===== config.mk =====
export PLATFORM = ihp-sg13g2
export DESIGN_NAME = pong_game_controller
export DESIGN_NICKNAME = d
export VERILOG_FILES = /design/src/rtl/pong_game_controller.sv
export SDC_FILE = /design/constraint.sdc
export NUM_CORES = 1
export LEC_CHECK = 0
export BUFFER_PORTS_ARGS = -buffer_cell sg13g2_buf_2
export CAP_MARGIN = 20
export CORE_MARGIN = 22
export CORE_UTILIZATION = 46
export CTS_CLUSTER_SIZE = 8
export DETAILED_ROUTE_END_ITERATION = 8
export PLACE_DENSITY = 0.65
export SLEW_MARGIN = 15
export SYNTH_ARGS = -nofsm -noshare
export SYNTH_HDL_FRONTEND = slang
export SYNTH_SLANG_ARGS = --single-unit

===== constraint.sdc =====
create_clock -name clk -period 1.22 [get_ports clk]
set_clock_uncertainty 0.1 [all_clocks]
set_input_delay 0.061 -clock clk [delete_from_list [all_inputs] [get_ports clk]]
set_output_delay 0.061 -clock clk [all_outputs]
set_load 0.01 [all_outputs]

===== src/rtl/pong_game_controller.sv =====
// Match-level sequencer for pong: consumes physics score flags, keeps both scores
// and holds the physics stage in reset except while a rally is in play.
module pong_game_controller #(
  parameter int unsigned WIN_SCORE          = 7,
  parameter int unsigned SERVE_DELAY_FRAMES = 60,
  parameter int unsigned SCORE_W            = 4
) (
  input  logic               clk,
  input  logic               rst,
  input  logic               frame_tick,
  input  logic               start_btn,
  input  logic [1:0]         player_did_score,
  output logic               physics_rst_n,
  output logic [SCORE_W-1:0] score_left,
  output logic [SCORE_W-1:0] score_right,
  output logic [1:0]         point_pulse,
  output logic [2:0]         game_state,
  output logic [1:0]         winner
);

  localparam int unsigned CNT_W = $clog2(SERVE_DELAY_FRAMES + 1);
  localparam logic [SCORE_W-1:0] WIN_VAL    = SCORE_W'(WIN_SCORE);
  localparam logic [CNT_W-1:0]   SERVE_LAST = CNT_W'(SERVE_DELAY_FRAMES);

  typedef enum logic [2:0] {
    StIdle     = 3'd0,
    StServe    = 3'd1,
    StPlay     = 3'd2,
    StPoint    = 3'd3,
    StGameOver = 3'd4
  } state_t;

  state_t             state_q, state_d;
  logic [SCORE_W-1:0] score_l_q, score_l_d, score_r_q, score_r_d;
  logic [1:0]         pulse_q, pulse_d;
  logic [1:0]         winner_q, winner_d;
  logic [CNT_W-1:0]   cnt_q, cnt_d, cnt_inc;
  logic               start_prev_q;
  logic               phys_q;
  logic               first_q, first_d;
  logic               start_rise;

  assign start_rise = start_btn & ~start_prev_q;
  assign cnt_inc    = cnt_q + CNT_W'(1);

  always_comb begin
    state_d   = state_q;
    score_l_d = score_l_q;
    score_r_d = score_r_q;
    pulse_d   = 2'b00;
    winner_d  = winner_q;
    cnt_d     = cnt_q;
    first_d   = 1'b0;
    case (state_q)
      StIdle, StGameOver: begin
        if (start_rise) begin
          state_d   = StServe;
          score_l_d = '0;
          score_r_d = '0;
          winner_d  = 2'b00;
          cnt_d     = '0;
        end
      end
      StServe: begin
        if (frame_tick) begin
          if (cnt_inc == SERVE_LAST) begin
            state_d = StPlay;
            cnt_d   = '0;
            first_d = 1'b1;
          end else begin
            cnt_d = cnt_inc;
          end
        end
      end
      StPlay: begin
        // first_q masks stale flags while physics is still coming out of reset
        if (!first_q && player_did_score != 2'b00) begin
          score_l_d = score_l_q + SCORE_W'(player_did_score[0]);
          score_r_d = score_r_q + SCORE_W'(player_did_score[1]);
          pulse_d   = player_did_score;
          state_d   = StPoint;
        end
      end
      StPoint: begin
        if (score_l_q == WIN_VAL || score_r_q == WIN_VAL) begin
          state_d  = StGameOver;
          winner_d = {score_r_q == WIN_VAL, score_l_q == WIN_VAL};
        end else begin
          state_d = StServe;
          cnt_d   = '0;
        end
      end
      default: state_d = StIdle;
    endcase
  end

  always_ff @(posedge clk) begin
    if (!rst) begin
      state_q      <= StIdle;
      score_l_q    <= '0;
      score_r_q    <= '0;
      pulse_q      <= 2'b00;
      winner_q     <= 2'b00;
      cnt_q        <= '0;
      start_prev_q <= 1'b1;
      phys_q       <= 1'b0;
      first_q      <= 1'b0;
    end else begin
      state_q      <= state_d;
      score_l_q    <= score_l_d;
      score_r_q    <= score_r_d;
      pulse_q      <= pulse_d;
      winner_q     <= winner_d;
      cnt_q        <= cnt_d;
      start_prev_q <= start_btn;
      phys_q       <= (state_d == StPlay);
      first_q      <= first_d;
    end
  end

  assign physics_rst_n = phys_q;
  assign score_left    = score_l_q;
  assign score_right   = score_r_q;
  assign point_pulse   = pulse_q;
  assign game_state    = state_q;
  assign winner        = winner_q;

endmodule


==> results of run 1 <==
flip-flops by register name, indices dropped and copies added, names as in the netlist:
signal / flops
winner: 2
first_q: 1
game_state: 3
point_pulse: 2
cnt_q: 6
start_prev_q: 1
score_left: 4
score_right: 4
physics_rst_n: 1
area by class of cell:
class,count,share of cell area
clock buffers,5,0.0237
inverters,7,0.0125
multi-input cells,116,0.371
flip-flops and latches,24,0.388
tie cells,24,0.0570
repair buffers,49,0.148
worst paths after layout:
kind                            startpoint                          end  slack, ns
setup / recovery  game_state[2]$_SDFF_PN0_  score_right[1]$_SDFFE_PN0P_       0.05
hold / removal                  frame_tick     physics_rst_n$_SDFF_PN0_       0.12
setup reg to reg  game_state[2]$_SDFF_PN0_  score_right[1]$_SDFFE_PN0P_       0.05
hold reg to reg     winner[1]$_SDFFE_PN0P_       winner[1]$_SDFFE_PN0P_       0.21
kinds of logic after synthesis:
kind of cell | after synthesis | share of synthesized area
buffers and inverters | 9 | 0.0233
other | 1 | 0.00311
AOI/OAI and AO/OA | 32 | 0.126
DFF | 24 | 0.503
xor gates and xnor gates | 2 | 0.0124
and+or+nand+nor | 82 | 0.332
cell usage in the layout (no fill, tap or decap), drive strengths merged:
master	Yosys	layout
a21oi	13	13
nand3	1	1
xnor2	2	2
dfrbpq	24	24
nor2	12	12
inv	7	7
or3	6	6
and3	2	2
or4	1	1
buf	2	50
nor2b	7	7
nand2	13	13
tiehi	1	24
nand3b	1	1
a22oi	2	2
dlygate4sd3	0	4
o21ai	17	17
and2	14	14
nand4	5	5
nand2b	7	7
nor4	3	3
nor3	10	10
stage by stage:
step | instance area (µm²) | hold slack, ns | worst slack [ns] | power, W
floorplan | 2500 | 0.0475 | 0.0613 | 0.00113
global placement | 2800 | 0.131 | 0.0331 | 0.00115
detailed placement | 2800 | 0.136 | -0.0280 | 0.00115
CTS | 2970 | 0.0743 | 0.00184 | 0.00148
global route | 3060 | 0.118 | -0.000538 | 0.00153
finish | 3060 | 0.120 | 0.0515 | 0.00148
per-layer routing:
layer | vias to the layer above | global-route usage | wire length [µm]
Metal5 | - | 0 | 0
Metal3 | 24 | 0.0805 | 2140
Metal1 | 665 | - | -
Metal4 | 0 | 0 | 74
Metal2 | 549 | 0.115 | 2460
critical path, delay by kind of cell, from the launching register on:
family                 cells  cell delay (ns)
AND/OR/NAND/NOR            3             0.44
AO/OA/AOI/OAI              2             0.18
buffers and inverters      1             0.12
flip-flops                 1             0.20
where the power goes:
part           switching, W  internal (W)   total, W
clock              0.000172      0.000151   0.000323
sequential       0.00000323       0.00107    0.00107
combinational     0.0000489     0.0000354  0.0000843
total              0.000224       0.00125    0.00148
timing repair:
item | 4_1_cts | 5_1_grt
resized for setup | 2 | 11
hold endpoints to repair | 4 | 0
pin swaps | 0 | 6
hold buffers | 4 | 0
endpoints found under the setup margin | 2 | 16
setup buffers | 2 | 6
==> flow_summary_export.csv, run 1 <==
group,metric,value,unit
run_status,status,"finished, final reports clean",
route,num_vias,1238,
die,io_pins,22,
sta,max-slew-margin-rel,0.896,
critical_path,cp_data_arrival_time,1.13,ns
critical_path,crit_path_end_kind,"register",
die,core_area,4830,µm²
die,row_count,18,
sta,clock.fmax,856,MHz
min_path,hp-class,"in2reg",
layout,stdcell_count,225,
route,drt_wl_total,4680,µm
layout,seqCellArea,1180,µm²
synthesis,yosysSeqAreaShare,0.503,
clock_network,cts.htree.levels,2,
min_path,worstHoldPathCells,4,
power,p_per_area,484,nW/µm²
global_routing,grt_pass1_vias,1221,
synthesis,avgSynthCellArea,15.6,µm²
power,static-leakage-power,121,nW
layout,nets,233,
synthesis,synth_ff_type,"dfrbpq_1",
route,viasPerCell,5.50,
critical_path,reg2reg_depth,6,
layout,final_util,0.633,
sta,fin_crit,1.17,ns
critical_path,cp_slowest_cell,"dfrbpq_2",
critical_path,cp-start-kind,"register",
synthesis,post-synth-top-count-cell,"dfrbpq_1",
synthesis,ys_ff_latch,24,
synthesis,synth_top_area_frac,0.503,
synthesis,synth_cell_type_count,25,
route,drtAntennaViolNets,0,
global_routing,grt_pass1_wl,7240,µm
die,die_w,115,µm
critical_path,path_cells,"nand2b_2 -> nor4_2 -> o21ai_1 -> buf_2 -> or3_1 -> a21oi_2",
critical_path,critPathMaxFanout,7,
die,taps,0,
synthesis,yosys.area.top_type,"dfrbpq_1",
synthesis,yosysWarnings,1,
route,drt-wirelength-per-cell,20.8,µm
layout,antenna_cells,0,
route,dr.pass1.iters,4,
synthesis,netlist_area,2340,µm²
synthesis,syn_inst,150,
die,start_util,0.483,
layout,fillers,273,
clock_network,cts.sinks,24,
route,drt-initial-drc-count,50,
clock_network,clk_pin_slew,0.05,ns
layout,multiInputGateArea,1130,µm²
critical_path,crit_type,"reg2reg",
sta,hold_viol,0,
global_routing,antenna_found_initial,0,
clock_network,clock_path_buffers,2,
sta,tns,0,ns
placement,hpwl,3530,µm
synthesis,synthTopCellsByCount,"24 x dfrbpq_1, 17 x o21ai_1, 14 x and2_1",
global_routing,globalRouteOverflowTotal,0,
sta,drv_slew,0,
flow_run,drv_cap,0,
die,die_h,115,µm
clock_network,cts_tree,"done",
sta,drv_fanout,0,
clock_network,numCtsBuffers,5,
sta,setup_viol,0,
clock_network,clock_latency,0.19,ns
placement,routabilityCongestion,0.530,
global_routing,grt_max_degree,9,
synthesis,synthTopCellsByArea,"dfrbpq_1 50%, o21ai_1 6.6%, and2_1 5.4%",
layout,area_growth,30.8,%
sta,worst_pin_slew,0.261,ns
placement,place.port_buffers,21,
route,drcViolationCount,0,
critical_path,worstPathRequired,1.19,ns
clock_network,clock_tree.root_cell,"buf_4",
global_routing,grtUsageTotal,0.0479,
critical_path,cpPeakStageDelay,0.20,ns
die,die_area,13300,µm²
layout,drive_above_1_share,0.213,
power,peakVddDrop,0.00401,V
sta,period_share,0.958,
placement,dp_cells,208,
Note: power is estimated with default switching activity, not from simulation.
==> run 2: changes to the inputs <==
MAX_ROUTING_LAYER = Metal4   (was not set)
==> run 2 against run 1 <==
Net effect:
- cell area did not move
- setup slack better by 0.00058 ns
- sequential power hardly changed
- global-route usage up 1.9 points
- non-clock buffer count unchanged
- sequential share of layout area unchanged
- via count is 1.5% higher
- critical endpoint is now physics_rst_n$_SDFF_PN0_
- largest cell class unchanged
- largest power group unchanged
==> flow_summary_export.csv, run 2 (same netlist as run 1, synthesis figures left out) <==
group,metric,value,unit
placement,place.port_buffers,21,
clock_network,clock_latency,0.19,ns
sta,period_share,0.957,
layout,final_cell_area,3060,µm²
layout,area_growth,30.8,%
die,die_area,13300,µm²
global_routing,grtUsageTotal,0.0668,
placement,postPlaceCellArea,2800,µm²
critical_path,worstPathRequired,1.17,ns
critical_path,crit_buf_inv,0,
clock_network,numCtsBuffers,5,
critical_path,path_cells,"nand3_1 -> nor3_2 -> a21oi_1 -> or4_2 -> nor4_2",
die,start_util,0.483,
placement,hpwl,3530,µm
min_path,hp-class,"in2reg",
critical_path,cp_data_arrival_time,1.12,ns
sta,worst_pin_slew,0.257,ns
route,drt-wirelength-per-cell,20.7,µm
layout,regMostFlops,"cnt_q",
min_path,worstHoldPathCells,4,
global_routing,globalRouteOverflowTotal,0,
sta,clock.fmax,856,MHz
clock_network,clock_tree.root_cell,"buf_4",
route,drt_wl_total,4650,µm
min_path,hp-start,"frame_tick",
critical_path,cp-start-kind,"register",
layout,final_common_cell,"buf_2",
global_routing,grt_pass1_vias,1237,
layout,layout_common_cells,"25 x buf_2, 24 x tiehi, 19 x dfrbpq_1, 19 x buf_1, 17 x o21ai_1",
run_status,status,"finished, final reports clean",
sta,drv_fanout,0,
flow_run,drv_cap,0,
sta,setup_viol,0,
power,p_per_area,482,nW/µm²
clock_network,clk_pin_slew,0.05,ns
layout,antenna_cells,0,
die,io_pins,22,
route,drt-initial-drc-count,57,
clock_network,cts_tree,"done",
die,die_h,115,µm
critical_path,cpPeakStageDelay,0.23,ns
die,taps,0,
layout,largest_reg_flops,6,
sta,hold_viol,0,
critical_path,crit_type,"reg2reg",
power,static-leakage-power,121,nW
critical_path,reg2reg_depth,5,
clock_network,cts.sinks,24,
clock_network,clock_path_buffers,2,
critical_path,cpLargestDelayFamily,"simple AND/OR/NAND/NOR gates",
critical_path,crit_cells,5,
critical_path,critPathMaxFanout,4,
route,dr.pass1.iters,4,
critical_path,cp_slowest_cell,"or4_2",
sta,max-slew-margin-rel,0.897,
global_routing,antenna_found_initial,0,
sta,grt_setup_unrepaired,"yes",
power,peakVddDrop,0.00401,V
route,drtAntennaViolNets,0,
sta,drv_slew,0,
global_routing,grt_max_degree,9,
sta,tns,0,ns
layout,nets,233,
critical_path,worstSetupStartpoint,"cnt_q[5]$_SDFFE_PN0P_",
die,die_w,115,µm
global_routing,grt_pass1_wl,7280,µm
die,core_area,4830,µm²
critical_path,rr_startpoint,"cnt_q[5]$_SDFFE_PN0P_",
power,fin_total_pwr,0.00147,W
layout,drive_above_1_share,0.213,
route,num_vias,1257,
sta,fin_crit,1.17,ns
die,row_count,18,
clock_network,cts.htree.levels,2,
placement,routabilityCongestion,0.658,
route,viasPerCell,5.59,
critical_path,crit_path_end_kind,"register",
route,drcViolationCount,0,
run 2: cell counts in the layout (fill, tap and decap cells not counted):
Identical to the previous run, type by type.
run 2: final timing paths:
| check | to | slack [ns] |
|---|---|---|
| setup / recovery | physics_rst_n$_SDFF_PN0_ | 0.05 |
| hold / removal | physics_rst_n$_SDFF_PN0_ | 0.12 |
| setup reg to reg | physics_rst_n$_SDFF_PN0_ | 0.05 |
| hold reg to reg | winner[1]$_SDFFE_PN0P_ | 0.21 |
run 2: layout make-up:
cell class | count | area, µm²
multi-input cells | 116 | 1130
clock buffers | 5 | 72.6
flip-flops and latches | 24 | 1180
tie cells | 24 | 174
fillers | 273 | 1780
inverters | 7 | 38.1
repair buffers | 49 | 454
run 2: where the power goes:
group | switching [W] | internal [W]
sequential | 0.00000328 | 0.00107
combinational | 0.0000488 | 0.0000354
clock | 0.000168 | 0.000151
total | 0.000221 | 0.00125
run 2: metal layers:
| layer | routed length (µm) | track usage | vias up | share of wire |
|---|---|---|---|---|
| Metal3 | 2150 | 0.0844 | 34 | 0.46 |
| Metal1 | - | - | 664 | - |
| Metal5 | 0 | - | - | 0 |
| Metal4 | 103 | 0 | 0 | 0.022 |
| Metal2 | 2400 | 0.110 | 559 | 0.52 |
run 2: repair_timing:
item                                    4_1_cts  5_1_grt
endpoints found under the setup margin        2       15
setup buffers                                 2        6
hold buffers                                  4        0
gates resized for setup                       2       11
endpoints found under the hold margin         4        0
pin swaps                                     0        6
run 2: tightest hold or removal path, stage by stage:
cell	delay [ns]
buf_2	0.07
a21oi_1	0.10
or4_2	0.12
nor4_2	0.03
run 2: stage by stage:
step,cells,hold slack (ns),util,setup slack (ns)
floorplan,173,0.0475,-,0.0613
global placement,208,0.131,0.579,0.0331
detailed placement,208,0.136,0.579,-0.0280
CTS,219,0.0743,0.614,0.00184
global route,225,0.118,0.633,-0.00199
finish,225,0.120,0.633,0.0521
==> run 3: changes to the inputs <==
SLEW_MARGIN = 20   (was 15)
clock period = 1.4 ns   (was 1.22 ns; I/O delays follow)
==> run 3 against run 2 <==
Net effect:
- cell area decreased by 5.4%
- register-to-register slack improved by 0.07 ns
- combinational power decreased by 20%
- cell count decreased by 8.0%
- clock-buffer cell count unchanged
- sequential share of layout area increased by 1.9 points
- first-iteration DRC count decreased by 37%
- sequential power decreased by 13%
- power decreased by 13%
- die area unchanged
- critical endpoint is now score_left[3]$_SDFFE_PN0P_
- highest routed layer unchanged
==> flow_summary_export.csv, run 3 (same netlist as run 1, synthesis figures left out) <==
group,metric,value,unit
layout,largest_reg_flops,6,
route,drt-wirelength-per-cell,21.4,µm
critical_path,worstPathRequired,1.36,ns
global_routing,grt_max_degree,9,
clock_network,clk_pin_slew,0.04,ns
die,die_area,13300,µm²
sta,max-slew-margin-rel,0.889,
critical_path,cpLargestDelayFamily,"buffers and inverters",
sta,period_share,0.931,
clock_network,numCtsBuffers,5,
power,static-leakage-power,133,nW
die,die_h,115,µm
global_routing,grtUsageTotal,0.0665,
sta,drv_slew,0,
critical_path,r2r_slack,0.12,ns
layout,multiInputGateArea,1100,µm²
die,row_count,18,
critical_path,crit_path_end_kind,"register",
critical_path,rr_startpoint,"game_state[1]$_SDFF_PN0_",
placement,place.port_buffers,21,
clock_network,clock_latency,0.19,ns
die,start_util,0.483,
clock_network,cts.htree.levels,2,
critical_path,cp_slowest_cell,"dlygate4sd3_1",
power,peakVddDrop,0.00459,V
layout,layout_common_cells,"24 x dfrbpq_1, 24 x tiehi, 21 x buf_2",
sta,worst_pin_slew,0.278,ns
global_routing,globalRouteOverflowTotal,0,
layout,final_cell_area,2890,µm²
sta,drv_fanout,0,
sta,grt_setup_unrepaired,"no",
layout,seqCellArea,1180,µm²
die,io_pins,22,
global_routing,antenna_found_initial,0,
placement,postPlaceCellArea,2710,µm²
global_routing,grt_pass1_vias,1190,
run_status,status,"finished, final reports clean",
die,taps,0,
critical_path,cpPeakStageDelay,0.34,ns
sta,fin_crit,1.30,ns
min_path,min_to,"physics_rst_n$_SDFF_PN0_",
route,drt_wl_total,4440,µm
min_path,hp-start,"frame_tick",
route,viasPerCell,5.70,
clock_network,cts_tree,"done",
min_path,worstHoldPathCells,4,
route,dr.pass1.iters,4,
die,core_area,4830,µm²
sta,holdWs,0.108,ns
sta,tns,0,ns
sta,hold_viol,0,
sta,worst_slack,0.0964,ns
layout,antenna_cells,0,
sta,clock.fmax,767,MHz
flow_run,drv_cap,0,
die,die_w,115,µm
layout,fillers,271,
critical_path,crit_buf_inv,3,
route,drt-initial-drc-count,36,
layout,nets,215,
critical_path,cp-start-kind,"input pin",
global_routing,grt_pass1_wl,7210,µm
placement,dp_slack,0.123,ns
placement,routabilityCongestion,0.661,
layout,drive_above_1_share,0.155,
route,num_vias,1180,
critical_path,crit_type,"in2reg",
critical_path,path_cells,"dlygate4sd3_1 -> buf_2 -> nor2b_1 -> and2_1 -> o21ai_1 -> buf_8 -> or3_1 -> a21oi_1",
layout,regMostFlops,"cnt_q",
clock_network,cts.sinks,24,
layout,area_growth,23.8,%
critical_path,critPathMaxFanout,7,
critical_path,reg2reg_depth,6,
min_path,hp-class,"in2reg",
clock_network,clock_path_buffers,2,
route,drtAntennaViolNets,0,
critical_path,regToRegEndpoint,"score_left[3]$_SDFFE_PN0P_",
critical_path,cp_data_arrival_time,1.26,ns
sta,setup_viol,0,
clock_network,clock_tree.root_cell,"buf_4",
power,p_per_area,441,nW/µm²
placement,hpwl,3500,µm
route,drcViolationCount,0,
-- run 3: per-stage QoR --
step / utilization / instances / power (W)
detailed placement: 0.560 / 196 / 0.00100
global placement: 0.560 / 196 / 0.00100
CTS: 0.589 / 205 / 0.00128
floorplan: - / 173 / 0.000982
finish: 0.598 / 207 / 0.00128
global route: 0.598 / 207 / 0.00132
-- run 3: routing by layer --
metal,vias up,share of wire,routed length (µm),GRT usage
Metal1,631,-,-,-
Metal2,519,0.54,2380,0.122
Metal3,30,0.43,1930,0.0747
Metal4,0,0.028,125,0
Metal5,-,0,0,-
-- run 3: cell type report --
cell class / instances / area share
Tie cell: 24 / 0.0602
Multi-Input combinational cell: 116 / 0.380
Clock buffer: 5 / 0.0251
Timing Repair Buffer: 31 / 0.115
Sequential cell: 24 / 0.407
Inverter: 7 / 0.0132
-- run 3: worst register-to-register path, stage by stage (launching register included) --
cell	delay, ns
dfrbpq_1	0.27
nand2b_2	0.09
nor4_2	0.20
o21ai_1	0.15
buf_8	0.11
or3_1	0.14
a21oi_1	0.08
-- run 3: worst max-delay path by stage --
stage	from	endpoint	slack, ns	cells after the start
after floorplan	game_state[2]$_SDFF_PN0_	score_left[3]$_SDFFE_PN0P_	0.24	5
after global placement	game_state[2]$_SDFF_PN0_	score_right[3]$_SDFFE_PN0P_	0.18	5
after detailed placement	game_state[1]$_SDFF_PN0_	score_right[1]$_SDFFE_PN0P_	0.12	5
after CTS	start_btn	score_right[1]$_SDFFE_PN0P_	0.06	7
after global routing	game_state[1]$_SDFF_PN0_	score_left[3]$_SDFFE_PN0P_	0.04	6
final	start_btn	score_left[3]$_SDFFE_PN0P_	0.1	8
-- run 3: timing repair --
action,4_1_cts,5_1_grt
resized for setup,0,0
setup buffers,0,2
hold endpoints to repair,4,0
hold buffers,4,0
setup endpoints to repair,0,4
-- run 3: power breakdown --
part           internal, W  switching (W)   total, W
clock network     0.000132       0.000143   0.000275
logic            0.0000281      0.0000391  0.0000673
registers         0.000929     0.00000434   0.000934
total              0.00109       0.000187    0.00128
